### src/rtl/debug_controller_if.sv
// Host command port plus the sequencer/core debug signals of the debug controller.
// The master side is the host/sequencer environment; the slave side is the controller.
interface debug_controller_if;
  logic        cmd_valid;
  logic [2:0]  cmd_op;
  logic [15:0] cmd_data;
  logic        cmd_ready;
  logic        done;
  logic        err;
  logic [15:0] pc_addr;
  logic [15:0] mem_addr;
  logic        mem_wr;
  logic        debug_ack;
  logic        debug_active;
  logic        debug_req;
  logic        debug_mode_stop;
  logic        debug_mode_inc;
  logic        debug_at_bkp;
  logic        debug_in_watch;

  modport master (
    output cmd_valid, cmd_op, cmd_data, pc_addr, mem_addr, mem_wr, debug_ack, debug_active,
    input  cmd_ready, done, err, debug_req, debug_mode_stop, debug_mode_inc,
           debug_at_bkp, debug_in_watch
  );

  modport slave (
    input  cmd_valid, cmd_op, cmd_data, pc_addr, mem_addr, mem_wr, debug_ack, debug_active,
    output cmd_ready, done, err, debug_req, debug_mode_stop, debug_mode_inc,
           debug_at_bkp, debug_in_watch
  );
endinterface

### src/rtl/debug_controller.sv
// Debug controller: accepts host commands, runs a REQ/ACK step handshake with the
// sequencer (with an 8-bit timeout), and tracks one breakpoint and one watchpoint.
module debug_controller (
  input  logic              clk,
  input  logic              rst,
  debug_controller_if.slave bus
);

  typedef enum logic [1:0] {IDLE, REQ, REL, GAP} state_t;

  localparam logic [2:0] OP_NOP       = 3'd0;
  localparam logic [2:0] OP_STOP      = 3'd1;
  localparam logic [2:0] OP_RUN       = 3'd2;
  localparam logic [2:0] OP_STEP      = 3'd3;
  localparam logic [2:0] OP_SET_BKP   = 3'd4;
  localparam logic [2:0] OP_CLR_BKP   = 3'd5;
  localparam logic [2:0] OP_SET_WATCH = 3'd6;
  localparam logic [2:0] OP_CLR_WATCH = 3'd7;

  localparam logic [7:0] TIMEOUT_LIMIT = 8'd255;

  state_t      state_q, state_d;
  logic [7:0]  count_q, count_d;
  logic [7:0]  tmo_q, tmo_d;
  logic        done_q, done_d;
  logic        err_q, err_d;
  logic        stop_q, stop_d;
  logic        inc_q, inc_d;
  logic [15:0] bkp_addr_q, bkp_addr_d;
  logic        bkp_en_q, bkp_en_d;
  logic [15:0] watch_addr_q, watch_addr_d;
  logic        watch_en_q, watch_en_d;
  logic        skip_q, skip_d;
  logic [15:0] skip_pc_q, skip_pc_d;
  logic        at_bkp_q, at_bkp_d;
  logic        in_watch_q, in_watch_d;

  logic        run_acc;
  logic        clr_watch_acc;
  logic        watch_hit;
  logic [7:0]  tmo_inc;

  assign tmo_inc = tmo_q + 8'd1;

  // Command decode and step handshake FSM; the timeout aborts when the counter reaches 255.
  always_comb begin
    state_d       = state_q;
    count_d       = count_q;
    tmo_d         = tmo_q;
    done_d        = 1'b0;
    err_d         = err_q;
    stop_d        = stop_q;
    inc_d         = inc_q;
    bkp_addr_d    = bkp_addr_q;
    bkp_en_d      = bkp_en_q;
    watch_addr_d  = watch_addr_q;
    watch_en_d    = watch_en_q;
    run_acc       = 1'b0;
    clr_watch_acc = 1'b0;
    case (state_q)
      IDLE: begin
        if (bus.cmd_valid) begin
          done_d = 1'b1;
          case (bus.cmd_op)
            OP_NOP:  err_d = 1'b0;
            OP_STOP: stop_d = 1'b1;
            OP_RUN: begin
              stop_d  = 1'b0;
              run_acc = 1'b1;
            end
            OP_STEP: begin
              if (bus.debug_active && (bus.cmd_data[7:0] != 8'd0)) begin
                done_d  = 1'b0;
                count_d = bus.cmd_data[7:0];
                inc_d   = bus.cmd_data[8];
                tmo_d   = 8'd0;
                state_d = REQ;
              end else begin
                err_d = 1'b1;
              end
            end
            OP_SET_BKP: begin
              bkp_addr_d = bus.cmd_data;
              bkp_en_d   = 1'b1;
            end
            OP_CLR_BKP: bkp_en_d = 1'b0;
            OP_SET_WATCH: begin
              watch_addr_d = bus.cmd_data;
              watch_en_d   = 1'b1;
            end
            OP_CLR_WATCH: begin
              watch_en_d    = 1'b0;
              clr_watch_acc = 1'b1;
            end
            default: ;
          endcase
        end
      end
      REQ: begin
        if (bus.debug_ack) begin
          state_d = REL;
          count_d = count_q - 8'd1;
          tmo_d   = 8'd0;
        end else if (tmo_inc == TIMEOUT_LIMIT) begin
          state_d = IDLE;
          tmo_d   = tmo_inc;
          err_d   = 1'b1;
          done_d  = 1'b1;
          inc_d   = 1'b0;
        end else begin
          tmo_d = tmo_inc;
        end
      end
      REL: begin
        if (!bus.debug_ack) begin
          state_d = GAP;
        end else if (tmo_inc == TIMEOUT_LIMIT) begin
          state_d = IDLE;
          tmo_d   = tmo_inc;
          err_d   = 1'b1;
          done_d  = 1'b1;
          inc_d   = 1'b0;
        end else begin
          tmo_d = tmo_inc;
        end
      end
      GAP: begin
        if (count_q != 8'd0) begin
          state_d = REQ;
          tmo_d   = 8'd0;
        end else begin
          state_d = IDLE;
          done_d  = 1'b1;
          inc_d   = 1'b0;
        end
      end
      default: state_d = IDLE;
    endcase
  end

  // Breakpoint skip tracking, registered breakpoint compare and sticky watchpoint (set wins).
  always_comb begin
    skip_d    = skip_q;
    skip_pc_d = skip_pc_q;
    if (run_acc && at_bkp_q) begin
      skip_d    = 1'b1;
      skip_pc_d = bus.pc_addr;
    end else if (skip_q && (bus.pc_addr != skip_pc_q)) begin
      skip_d = 1'b0;
    end
    at_bkp_d  = bkp_en_q && (bus.pc_addr == bkp_addr_q) && !skip_d;
    watch_hit = watch_en_q && bus.mem_wr && (bus.mem_addr == watch_addr_q);
    in_watch_d = in_watch_q;
    if (run_acc || clr_watch_acc) begin
      in_watch_d = 1'b0;
    end
    if (watch_hit) begin
      in_watch_d = 1'b1;
    end
  end

  // State register for everything above; reset abandons any step in flight.
  always_ff @(posedge clk or posedge rst) begin
    if (rst) begin
      state_q      <= IDLE;
      count_q      <= 8'd0;
      tmo_q        <= 8'd0;
      done_q       <= 1'b0;
      err_q        <= 1'b0;
      stop_q       <= 1'b0;
      inc_q        <= 1'b0;
      bkp_addr_q   <= 16'd0;
      bkp_en_q     <= 1'b0;
      watch_addr_q <= 16'd0;
      watch_en_q   <= 1'b0;
      skip_q       <= 1'b0;
      skip_pc_q    <= 16'd0;
      at_bkp_q     <= 1'b0;
      in_watch_q   <= 1'b0;
    end else begin
      state_q      <= state_d;
      count_q      <= count_d;
      tmo_q        <= tmo_d;
      done_q       <= done_d;
      err_q        <= err_d;
      stop_q       <= stop_d;
      inc_q        <= inc_d;
      bkp_addr_q   <= bkp_addr_d;
      bkp_en_q     <= bkp_en_d;
      watch_addr_q <= watch_addr_d;
      watch_en_q   <= watch_en_d;
      skip_q       <= skip_d;
      skip_pc_q    <= skip_pc_d;
      at_bkp_q     <= at_bkp_d;
      in_watch_q   <= in_watch_d;
    end
  end

  assign bus.cmd_ready       = (state_q == IDLE);
  assign bus.debug_req       = (state_q == REQ);
  assign bus.done            = done_q;
  assign bus.err             = err_q;
  assign bus.debug_mode_stop = stop_q;
  assign bus.debug_mode_inc  = inc_q;
  assign bus.debug_at_bkp    = at_bkp_q;
  assign bus.debug_in_watch  = in_watch_q;

endmodule

### src/flat_wrapper.sv
// flat-port wrapper written by rule: the top's interface ports become plain ports
module debug_controller_flat 
  (clk, rst, bus_cmd_valid, bus_cmd_op, bus_cmd_data, bus_pc_addr, bus_mem_addr, bus_mem_wr, bus_debug_ack, bus_debug_active, bus_cmd_ready, bus_done, bus_err, bus_debug_req, bus_debug_mode_stop, bus_debug_mode_inc, bus_debug_at_bkp, bus_debug_in_watch);
  debug_controller_if bus_i ();
  input  logic clk;
  input  logic rst;
  input wire logic [$bits(bus_i.cmd_valid)-1:0] bus_cmd_valid;
  input wire logic [$bits(bus_i.cmd_op)-1:0] bus_cmd_op;
  input wire logic [$bits(bus_i.cmd_data)-1:0] bus_cmd_data;
  input wire logic [$bits(bus_i.pc_addr)-1:0] bus_pc_addr;
  input wire logic [$bits(bus_i.mem_addr)-1:0] bus_mem_addr;
  input wire logic [$bits(bus_i.mem_wr)-1:0] bus_mem_wr;
  input wire logic [$bits(bus_i.debug_ack)-1:0] bus_debug_ack;
  input wire logic [$bits(bus_i.debug_active)-1:0] bus_debug_active;
  output wire logic [$bits(bus_i.cmd_ready)-1:0] bus_cmd_ready;
  output wire logic [$bits(bus_i.done)-1:0] bus_done;
  output wire logic [$bits(bus_i.err)-1:0] bus_err;
  output wire logic [$bits(bus_i.debug_req)-1:0] bus_debug_req;
  output wire logic [$bits(bus_i.debug_mode_stop)-1:0] bus_debug_mode_stop;
  output wire logic [$bits(bus_i.debug_mode_inc)-1:0] bus_debug_mode_inc;
  output wire logic [$bits(bus_i.debug_at_bkp)-1:0] bus_debug_at_bkp;
  output wire logic [$bits(bus_i.debug_in_watch)-1:0] bus_debug_in_watch;
  assign bus_i.cmd_valid = bus_cmd_valid;
  assign bus_i.cmd_op = bus_cmd_op;
  assign bus_i.cmd_data = bus_cmd_data;
  assign bus_i.pc_addr = bus_pc_addr;
  assign bus_i.mem_addr = bus_mem_addr;
  assign bus_i.mem_wr = bus_mem_wr;
  assign bus_i.debug_ack = bus_debug_ack;
  assign bus_i.debug_active = bus_debug_active;
  assign bus_cmd_ready = bus_i.cmd_ready;
  assign bus_done = bus_i.done;
  assign bus_err = bus_i.err;
  assign bus_debug_req = bus_i.debug_req;
  assign bus_debug_mode_stop = bus_i.debug_mode_stop;
  assign bus_debug_mode_inc = bus_i.debug_mode_inc;
  assign bus_debug_at_bkp = bus_i.debug_at_bkp;
  assign bus_debug_in_watch = bus_i.debug_in_watch;
  debug_controller u_core (.clk(clk), .rst(rst), .bus(bus_i));
endmodule
### config.mk
export PLATFORM = ihp-sg13g2
export DESIGN_NAME = debug_controller_flat
export DESIGN_NICKNAME = d
export VERILOG_FILES = /design/src/rtl/debug_controller_if.sv /design/src/rtl/debug_controller.sv /design/src/flat_wrapper.sv
export SDC_FILE = /design/constraint.sdc
export NUM_CORES = 1
export LEC_CHECK = 0
export BUFFER_PORTS_ARGS = -buffer_cell sg13g2_buf_2
export CAP_MARGIN = 0
export CORE_ASPECT_RATIO = 0.75
export CORE_MARGIN = 18
export CORE_UTILIZATION = 56
export DETAILED_ROUTE_END_ITERATION = 7
export GPL_ROUTABILITY_DRIVEN = 1
export PLACE_DENSITY = 0.81
export SYNTH_ARGS = -nofsm -noshare
export SYNTH_HDL_FRONTEND = slang
export SYNTH_SLANG_ARGS = --single-unit
export TNS_END_PERCENT = 5
### constraint.sdc
create_clock -name clk -period 2.3 [get_ports clk]
set_clock_uncertainty 0.05 [all_clocks]
set_input_delay 0.23 -clock clk [delete_from_list [all_inputs] [get_ports clk]]
set_output_delay 0.23 -clock clk [all_outputs]
set_load 0.01 [all_outputs]
==> results of run 1 <==
==> worst max-delay path by stage <==
| stage | start | endpoint | cells past startpoint |
|---|---|---|---|
| after detailed placement | u_core.state_q[0]$_DFFE_PP0P_ | u_core.bkp_addr_q[12]$_DFFE_PP0P_ | 6 |
| after global routing | u_core.state_q[1]$_DFFE_PP0P_ | u_core.bkp_addr_q[10]$_DFFE_PP0P_ | 6 |
| after global placement | u_core.state_q[1]$_DFFE_PP0P_ | u_core.bkp_addr_q[12]$_DFFE_PP0P_ | 6 |
| final | u_core.state_q[1]$_DFFE_PP0P_ | u_core.bkp_addr_q[12]$_DFFE_PP0P_ | 6 |
| after floorplan | rst | u_core.bkp_addr_q[0]$_DFFE_PP0P_ | 1 |
| after CTS | u_core.state_q[0]$_DFFE_PP0P_ | u_core.bkp_addr_q[12]$_DFFE_PP0P_ | 6 |
==> sequential cells by signal, indices dropped and copies added, names as in the netlist <==
signal / flops
u_core.bus.debug_in_watch: 1
u_core.bus.debug_mode_inc: 1
u_core.bus.debug_at_bkp: 1
u_core.skip_pc_q: 16
u_core.skip_q: 1
u_core.bkp_addr_q: 16
u_core.tmo_q: 8
u_core.count_q: 8
u_core.bkp_en_q: 1
u_core.bus.debug_mode_stop: 1
u_core.bus.done: 1
u_core.bus.err: 1
u_core.watch_en_q: 1
u_core.watch_addr_q: 16
u_core.state_q: 2
==> layout make-up <==
cell class | instances | share of cell area (%)
Clock buffer | 17 | 4.78
Timing Repair Buffer | 90 | 9.41
Multi-Input combinational cell | 265 | 39.2
Clock inverter | 5 | 0.332
Sequential cell | 75 | 44.8
Inverter | 19 | 1.42
==> synth_stat cells, types with 2 or more instances <==
| cell | instances |
|---|---|
| dfrbpq_1 | 75 |
| mux2_1 | 50 |
| xnor2_1 | 45 |
| a21oi_1 | 29 |
| o21ai_1 | 28 |
| inv_1 | 18 |
| nor2_1 | 17 |
| nand4_1 | 12 |
| nand2_1 | 11 |
| buf_2 | 10 |
| a22oi_1 | 9 |
| nand3_1 | 9 |
| nor4_1 | 8 |
| a21o_1 | 6 |
| and2_1 | 6 |
| buf_1 | 6 |
| nor2b_1 | 6 |
| nor3_1 | 5 |
| and4_1 | 4 |
| nand2b_1 | 4 |
| or2_1 | 4 |
| xor2_1 | 4 |
| buf_8 | 3 |
| nor3_2 | 2 |
| or3_1 | 2 |
==> stage by stage <==
step,power [W],area [µm²],cells,hold WS (ns),setup slack (ns)
6_report,0.00435,8200,471,0.0263,0.626
5_1_grt,0.00455,8200,471,0.00145,0.529
4_1_cts,0.00436,8200,471,0.00881,0.635
3_5_place_dp,0.00348,7780,449,0.224,0.687
3_3_place_gp,0.00343,7780,449,0.224,0.757
2_1_floorplan,0.00324,7270,380,0.204,0.508
==> critical path, delay by kind of cell (launching register included) <==
| kind | cells | cell delay, ns |
|---|---|---|
| buf+inv | 2 | 0.34 |
| simple gates | 3 | 0.75 |
| flops | 1 | 0.21 |
| mux | 1 | 0.21 |
==> power by group <==
group	internal [W]	switching, W
combinational	0.000455	0.000478
sequential	0.00234	0.000208
clock	0.000530	0.000345
==> kinds of logic after synthesis <==
kind of cell,count (synthesis),share of synthesized area [%]
simple gates,94,12.5
flops,75,50.5
compound gates,72,9.50
mux,50,12.5
xor+xnor,49,9.78
buf+inv,40,5.24
==> per-layer routing <==
layer	vias up	GRT usage (%)
Metal5	-	0
Metal3	58	13.4
Metal1	1567	-
Metal2	1358	20.8
Metal4	0	0
==> metrics.cfg, run 1 <==
[global_routing]
grt_max_degree=17
grt_overflow_total=0
grt_use_total_pct=8.30
antenna_found_initial=0
grt_first_pass_wirelength_mm=20.8
grt_pass1_vias=3168

[clock_network]
cts_root_buf=buf_4
cts-resized-gates=0
postCtsSetupRepairBufs=0
clk_latency_ns=0.33
cts_buffers=17
clkTransAtPathRegs_ns=0.03
clkSinkCount=75
htreeDepth=4
clock_path_buffers=2
hold_buffers=0
cts_tree=done

[final_layout]
antennaDiodeCount=0
area_delta_synth_final_pct=12.7
layout-drive-gt1-share_pct=18.5
fin_util_pct=66.2
fill_cells=579
nets=525
most-common-layout-cells=dfrbpq_1 (75), buf_2 (65), mux2_1 (50)
multi_input_area_um2=3220
seq_area_um2=3670
final_common_cell=dfrbpq_1

[placed_design]
io_buffers=64
gp_congestion=0.527
hpwl_mm=10.6

[drt]
wl_metal3_mm=6.13
ant_nets=0
top_layer_used=Metal4
drt-metal2-wl_mm=6.96
wl_per_cell_um=28.4
vias_per_cell=6.33
drtPass1Iterations=4
wl_metal4_um=279
via_count=2983
drc=0
drt_iter0_markers=213
drt-total-wl_mm=13.4

[critical_path]
reg2reg_depth=6
crit_required_ns=2.46
reg2reg_slack_ns=0.63
arrival_ns=1.84
start_kind=flop
cp_slowest_stage_delay_ns=0.38
crit_path_end_kind=flop
crit_slowest_cell=nor3_1
cp_cell_sequence=or2_1 -> inv_8 -> nand3_1 -> nor3_1 -> buf_1 -> mux2_1
critPathMaxFanout=8
path_class=reg -> reg
r2r-start=u_core.state_q[1]$_DFFE_PP0P_
r2r_end=u_core.bkp_addr_q[12]$_DFFE_PP0P_

[outcome]
violations=max-fanout violations
status=finished, violations left

[min_path]
whs_endpoint=u_core.bus.debug_mode_stop$_DFFE_PP0P_
hp-start=bus_cmd_op[1]
hold_depth=2
min_path_type=in -> reg

[timing]
finalHoldViolCount=0
fmax_ghz=0.597
tightest_slew_ns=0.415
setup-tns-final_ns=0
rsz0062_at_grt=false
finalCritPeriodShare_pct=72.8
relSlewSlack_pct=83.4
drv_slew=0
fin_crit_ns=1.67
setup_viol=0
fanout_violations=1

[floorplanning]
boundaryPins=65
die-area_um2=22600
die_w_um=168
nWellTaps=0
fp.dieH_um=135
core_area_um2=12400
num_rows=25
start_util_pct=58.7

[synthesis]
avgSynthCellArea_um2=19.1
synth_seq_cells=75
synth.top_cell.area_share_pct=50.5
syn-cell-area_um2=7270
yosysSeqAreaShare_pct=50.5
synthFlopType=dfrbpq_1
synthTopCellsByArea=dfrbpq_1 (51%), mux2_1 (12%), xnor2_1 (9.0%)
yosys.area.top_type=dfrbpq_1
syn_inst=380
synth_nets=437
ys_types=32
yosysWarnings=1

[flow_run]
max_cap_violations=0

[power]
p_per_area_nw_per_um2=531
ir_drop_uv=13600
p_leak_nw=317

No activity file was read; power rests on OpenSTA's default activity.
==> run 2, diff against run 1 <==
==> constraint.sdc (replaced) <==
create_clock -name clk -period 1.7 [get_ports clk]
set_clock_uncertainty 0.05 [all_clocks]
set_input_delay 0.17 -clock clk [delete_from_list [all_inputs] [get_ports clk]]
set_output_delay 0.17 -clock clk [all_outputs]
set_load 0.01 [all_outputs]
==> run 2 against run 1 <==
- the flow still finishes with violations (max-fanout violations)
- first-iteration DRC count up 2.8%
- sequential cell count unchanged
- setup slack worse by 0.49 ns
- sequential share of layout area down 1.8 points
- register-to-register slack worse by 0.47 ns
- core utilization up 2.7 points
- clock-buffer cell count unchanged
==> metrics.cfg, run 2 (synthesized netlist as in run 1, its figures left out) <==
[floorplanning]
die-area_um2=22600  ; unchanged
boundaryPins=65  ; unchanged
fp.dieH_um=135  ; unchanged
die_w_um=168  ; unchanged
nWellTaps=0  ; unchanged
start_util_pct=58.7  ; unchanged
num_rows=25  ; unchanged
core_area_um2=12400  ; unchanged

[clock_network]
cts_buffers=17  ; unchanged
cts_root_buf=buf_4  ; unchanged
cts_tree=done  ; unchanged
hold_buffers=9  ; was 0
postCtsSetupRepairBufs=0  ; unchanged
clk_latency_ns=0.33  ; about the same
clock_path_buffers=2  ; unchanged
clkTransAtPathRegs_ns=0.03  ; about the same
cts-resized-gates=0  ; unchanged
htreeDepth=4  ; unchanged
clkSinkCount=75  ; unchanged

[power]
ir_drop_uv=7970  ; was 13600 µV
clkPwrFrac_pct=19.8  ; was 20.1%
p_leak_nw=300  ; was 317 nW
power.total_w=0.00592  ; was 0.00435 W
comb_power_share_pct=21.9  ; was 21.4%
p_int_w=0.00452  ; was 0.00332 W
power_switching_w=0.00140  ; was 0.00103 W
p_sw_share_pct=23.7  ; about the same
seqPwrFrac_pct=58.3  ; was 58.4%
p_per_area_nw_per_um2=694  ; was 531 nW/µm²

[flow_run]
max_cap_violations=0  ; unchanged

[timing]
fanout_violations=1  ; unchanged
hold_slack_ns=0.0144  ; was 0.0263 ns
finalCritPeriodShare_pct=92.0
setup-tns-final_ns=0  ; unchanged
fmax_ghz=0.640
setup_viol=0  ; unchanged
fin_crit_ns=1.56
finalHoldViolCount=0  ; unchanged
tightest_slew_ns=0.317  ; was 0.415 ns
relSlewSlack_pct=87.4  ; was 83.4%
drv_slew=0  ; unchanged
rsz0062_at_grt=false  ; unchanged

[drt]
via_count=3115  ; was 2983
ant_nets=0  ; unchanged
vias_per_cell=6.29  ; was 6.33
drtPass1Iterations=4  ; unchanged
drt_iter0_markers=219  ; was 213
wl_per_cell_um=27.6  ; was 28.4 µm
drt-total-wl_mm=13.6  ; was 13.4 mm
drc=0  ; unchanged

[final_layout]
multi_input_area_um2=3220  ; unchanged
antennaDiodeCount=0  ; unchanged
fin_util_pct=68.9  ; was 66.2%
most-common-layout-cells=dfrbpq_1 (75), buf_2 (65), mux2_1 (50)  ; unchanged
nets=549  ; was 525
fill_cells=565  ; was 579
layout-drive-gt1-share_pct=17.8  ; was 18.5%
final_common_cell=dfrbpq_1  ; unchanged
seq_area_um2=3670  ; unchanged
largestRegisters=u_core.bkp_addr_q x16, u_core.skip_pc_q x16, u_core.watch_addr_q x16  ; unchanged
area_delta_synth_final_pct=17.4  ; was 12.7%

[critical_path]
arrival_ns=1.34  ; was 1.84 ns
crit_required_ns=1.48  ; was 2.46 ns
crit_path_end_kind=output pin  ; was flop
start_kind=flop  ; unchanged
r2r-start=u_core.state_q[0]$_DFFE_PP0P_  ; was u_core.state_q[1]$_DFFE_PP0P_
path_class=reg -> out  ; was reg -> reg
startpoint=u_core.state_q[0]$_DFFE_PP0P_  ; was u_core.state_q[1]$_DFFE_PP0P_
reg2reg_slack_ns=0.16  ; was 0.63 ns
critPathMaxFanout=8  ; unchanged
reg2reg_depth=6  ; unchanged

[global_routing]
grt_max_degree=17  ; unchanged
grt_use_total_pct=8.31  ; was 8.30%
grt_overflow_total=0  ; unchanged
grt_pass1_vias=3277  ; was 3168
antenna_found_initial=0  ; unchanged
grt_first_pass_wirelength_mm=21.0  ; was 20.8 mm

[min_path]
min_path_type=in -> reg  ; unchanged
hp-start=bus_pc_addr[13]  ; was bus_cmd_op[1]
hold_depth=2  ; unchanged

[placed_design]
hpwl_mm=10.7  ; was 10.6 mm
gp_congestion=0.526  ; was 0.527
io_buffers=64  ; unchanged

[outcome]
violations=max-fanout violations  ; unchanged
status=finished, violations left  ; unchanged

==> run 2: through the flow <==
| step | worst slack, ns | area [µm²] | std cells |
|---|---|---|---|
| 6_report | 0.137 | 8540 | 495 |
| 3_5_place_dp | 0.186 | 7820 | 455 |
| 4_1_cts | 0.138 | 8390 | 486 |
| 2_1_floorplan | 0.507 | 7270 | 380 |
| 5_1_grt | 0.0130 | 8540 | 495 |
| 3_3_place_gp | 0.281 | 7820 | 455 |
==> run 2: power by group through the flow <==
stage	logic [W]	registers (W)	clock network, W
after global routing	0.00143	0.00349	0.00128
after detailed placement	0.00125	0.00347	0
after CTS	0.00127	0.00345	0.00119
after global placement	0.00120	0.00345	0
final	0.00130	0.00345	0.00117
after floorplan	0.00101	0.00336	0
==> run 2: cell type report <==
cell class                 count  area share, %
sequential                    75           43.0
multi-input combinational    265           37.7
timing repair buffer         114           13.0
clock buffer                  17           4.59
inverter                      19           1.38
clock inverter                 5          0.319
==> run 2: path summary, 6_finish.rpt <==
path | endpoint
worst max-delay path | bus_debug_req
worst min-delay path | u_core.skip_pc_q[13]$_DFFE_PP0P_
worst max register to register | u_core.bkp_addr_q[7]$_DFFE_PP0P_
worst min register to register | u_core.bus.debug_at_bkp$_DFF_PP0_
max in group asynchronous | u_core.bus.done$_DFF_PP0_
min in group asynchronous | u_core.watch_en_q$_DFFE_PP0P_
==> run 2: routing by layer <==
metal | track usage (%) | up-vias | wire length (µm)
Metal4 | 0.0838 | 0 | 447
Metal3 | 13.9 | 85 | 6370
Metal5 | 0 | - | 0
Metal1 | - | 1613 | -
Metal2 | 20.1 | 1417 | 6830
==> run 2: worst max-delay path, cell delays in order (launching register included) <==
cell and delay, ns:
dfrbpq_1 0.24, buf_1 0.18, nand2b_1 0.13, buf_1 0.17, inv_1 0.17, buf_2 0.13
==> run 3, diff against run 2 <==
--- a/config.mk
+++ b/config.mk
@@ -9,10 +9,11 @@
 export CAP_MARGIN = 0
 export CORE_ASPECT_RATIO = 0.75
 export CORE_MARGIN = 18
-export CORE_UTILIZATION = 56
+export CORE_UTILIZATION = 52
 export DETAILED_ROUTE_END_ITERATION = 7
 export GPL_ROUTABILITY_DRIVEN = 1
-export PLACE_DENSITY = 0.81
+export PLACE_DENSITY = 0.79
+export SLEW_MARGIN = 0
 export SYNTH_ARGS = -nofsm -noshare
 export SYNTH_HDL_FRONTEND = slang
 export SYNTH_SLANG_ARGS = --single-unit
==> constraint.sdc (replaced) <==
create_clock -name clk -period 1.4 [get_ports clk]
set_clock_uncertainty 0.05 [all_clocks]
set_input_delay 0.14 -clock clk [delete_from_list [all_inputs] [get_ports clk]]
set_output_delay 0.14 -clock clk [all_outputs]
set_load 0.01 [all_outputs]
==> run 3 against run 2 <==
- the flow still finishes with violations (max-fanout violations)
- sequential power increased by 22%
- critical path depth increased by 3
- global-route usage is 0.22 points higher
- design area up 4.2%
- clock-buffer cell count did not move
- die area grew 5.8%
- largest power group unchanged
==> metrics.cfg, run 3 (synthesized netlist as in run 1, its figures left out) <==
[outcome]
status=finished, violations left  ; unchanged
violations=max-fanout violations  ; unchanged

[clock_network]
clk_latency_ns=0.33  ; about the same
clkSinkCount=75  ; unchanged
clock_path_buffers=2  ; unchanged
cts_tree=done  ; unchanged
postCtsSetupRepairBufs=0  ; unchanged
cts_root_buf=buf_4  ; unchanged
cts_buffers=17  ; unchanged
htreeDepth=4  ; unchanged
clkTransAtPathRegs_ns=0.03  ; about the same

[timing]
relSlewSlack_pct=86.5  ; was 87.4%
fanout_violations=1  ; unchanged
fin_crit_ns=1.34
drv_slew=0  ; unchanged
finalCritPeriodShare_pct=95.4
finalHoldViolCount=0  ; unchanged
fmax_ghz=0.749
setup-tns-final_ns=0  ; unchanged
rsz0062_at_grt=false  ; unchanged
setup_viol=0  ; unchanged
tightest_slew_ns=0.339  ; was 0.317 ns

[drt]
wl_per_cell_um=28.4  ; was 27.6 µm
drt_iter0_markers=195  ; was 219
drt-metal2-wl_mm=7.54  ; was 6.83 mm
vias_per_cell=6.20  ; was 6.29
drt-total-wl_mm=14.7  ; was 13.6 mm
wl_metal4_um=275  ; was 447 µm
drc=0  ; unchanged
via_count=3219  ; was 3115
ant_nets=0  ; unchanged
drtPass1Iterations=4  ; unchanged
wl_metal3_mm=6.92  ; was 6.37 mm

[global_routing]
antenna_found_initial=0  ; unchanged
grt_use_metal4_pct=0  ; was 0.0838%
grtUsagemetal2_pct=19.7  ; was 20.1%
grt_overflow_total=0  ; unchanged
grt_use_total_pct=8.52  ; was 8.31%
grt_max_degree=17  ; unchanged
top_usage_layer=Metal2  ; unchanged
use_metal3_pct=14.8  ; was 13.9%
grt_pass1_vias=3474  ; was 3277
grt_first_pass_wirelength_mm=23.0  ; was 21.0 mm

[placed_design]
gp_congestion=0.522  ; was 0.526
hpwl_mm=11.0  ; was 10.7 mm
io_buffers=64  ; unchanged

[critical_path]
crit_slowest_cell=dlygate4sd3_1  ; was dfrbpq_1
start_kind=input pin  ; was flop
critPathMaxFanout=8  ; unchanged
crit_required_ns=1.56  ; was 1.48 ns
cp_slowest_stage_delay_ns=0.36  ; was 0.24 ns
crit_path_end_kind=flop  ; was output pin
cp_cell_sequence=dlygate4sd3_1 -> buf_2 -> nor4_1 -> nand2_2 -> a21oi_1 -> buf_2 -> buf_1 -> o21ai_1  ; was buf_1 -> nand2b_1 -> buf_1 -> inv_1 -> buf_2
crit_family=buffers and inverters  ; unchanged
path_class=in -> reg  ; was reg -> out
crit_buf_inv=4  ; unchanged
arrival_ns=1.49  ; was 1.34 ns
crit_top_cell=buf_2  ; was buf_1

[final_layout]
most-common-layout-cells=dfrbpq_1 (75), buf_2 (70), mux2_1 (50)  ; was dfrbpq_1 (75), buf_2 (65), mux2_1 (50)
layout-drive-gt1-share_pct=18.9  ; was 17.8%
fin_util_pct=66.6  ; was 68.9%
antennaDiodeCount=0  ; unchanged
largestRegisters=u_core.bkp_addr_q x16, u_core.skip_pc_q x16, u_core.watch_addr_q x16  ; unchanged
nets=573  ; was 549
fill_cells=597  ; was 565
final_common_cell=dfrbpq_1  ; unchanged
area_delta_synth_final_pct=22.3  ; was 17.4%

[floorplanning]
nWellTaps=0  ; unchanged
core_area_um2=13400  ; was 12400 µm²
num_rows=26  ; was 25
start_util_pct=54.5  ; was 58.7%
boundaryPins=65  ; unchanged
die_w_um=173  ; was 168 µm
die-area_um2=23900  ; was 22600 µm²
fp.dieH_um=138  ; was 135 µm

[flow_run]
max_cap_violations=0  ; unchanged

[power]
p_leak_nw=351  ; was 300 nW
p_per_area_nw_per_um2=821  ; was 694 nW/µm²
ir_drop_uv=9200  ; was 7970 µV

[min_path]
min_path_type=in -> reg  ; unchanged

[run 3: path summary, 6_finish.rpt]
kind,end,slack (ns),cells past startpoint,startpoint
setup reg to reg,u_core.watch_addr_q[9]$_DFFE_PP0P_,0.08,7,u_core.state_q[1]$_DFFE_PP0P_
max in group asynchronous,u_core.bkp_addr_q[8]$_DFFE_PP0P_,0.44,5,rst
setup / recovery,u_core.count_q[3]$_DFFE_PP0P_,0.06,8,bus_cmd_data[3]
min in group asynchronous,u_core.watch_addr_q[5]$_DFFE_PP0P_,0.36,3,rst
hold reg to reg,u_core.tmo_q[7]$_DFFE_PP0P_,0.24,2,u_core.tmo_q[7]$_DFFE_PP0P_
hold / removal,u_core.bus.done$_DFF_PP0_,0.03,3,bus_cmd_op[2]
[run 3: layout make-up]
| type | instances | area (µm²) | area share (%) |
|---|---|---|---|
| clock buffers | 17 | 392 | 4.41 |
| clock inverters | 5 | 27.2 | 0.306 |
| inverters | 19 | 120 | 1.35 |
| multi-input cells | 265 | 3240 | 36.4 |
| flip-flops and latches | 75 | 3670 | 41.3 |
| repair buffers | 138 | 1440 | 16.2 |
[run 3: power by group]
group | internal (W) | total [W] | switching, W
sequential | 0.00384 | 0.00420 | 0.000358
clock | 0.000870 | 0.00144 | 0.000574
combinational | 0.000831 | 0.00167 | 0.000834
[run 3: worst register-to-register path, stage delays in order (launching register included)]
cell	delay [ns]
dfrbpq_1	0.18
or2_1	0.19
inv_8	0.04
nand3_1	0.12
or2_1	0.15
nand2b_2	0.13
buf_2	0.15
mux2_1	0.18
[run 3: per-layer routing]
| metal | vias to the layer above | share of wire (%) |
|---|---|---|
| Metal4 | 0 | 1.9 |
| Metal3 | 58 | 47 |
| Metal2 | 1495 | 51 |
| Metal1 | 1666 | - |
| Metal5 | - | 0 |
[run 3: what timing repair did]
action,4_1_cts,5_1_grt
hold endpoints to repair,44,4
setup endpoints to repair,1,15
pin swaps,0,0
hold buffers,32,2
gates resized for setup,1,6
[run 3: per-stage QoR]
stage	setup WS [ns]	hold slack, ns	power [W]	std cells	instance area [µm²]
floorplan	0.207	0.203	0.00531	380	7270
global placement	0.112	0.224	0.00568	463	7890
detailed placement	0.0826	0.228	0.00577	463	7890
CTS	0.0205	0.00178	0.00727	517	8840
global route	0.000315	0.00868	0.00763	519	8890
finish	0.0641	0.0304	0.00731	519	8890
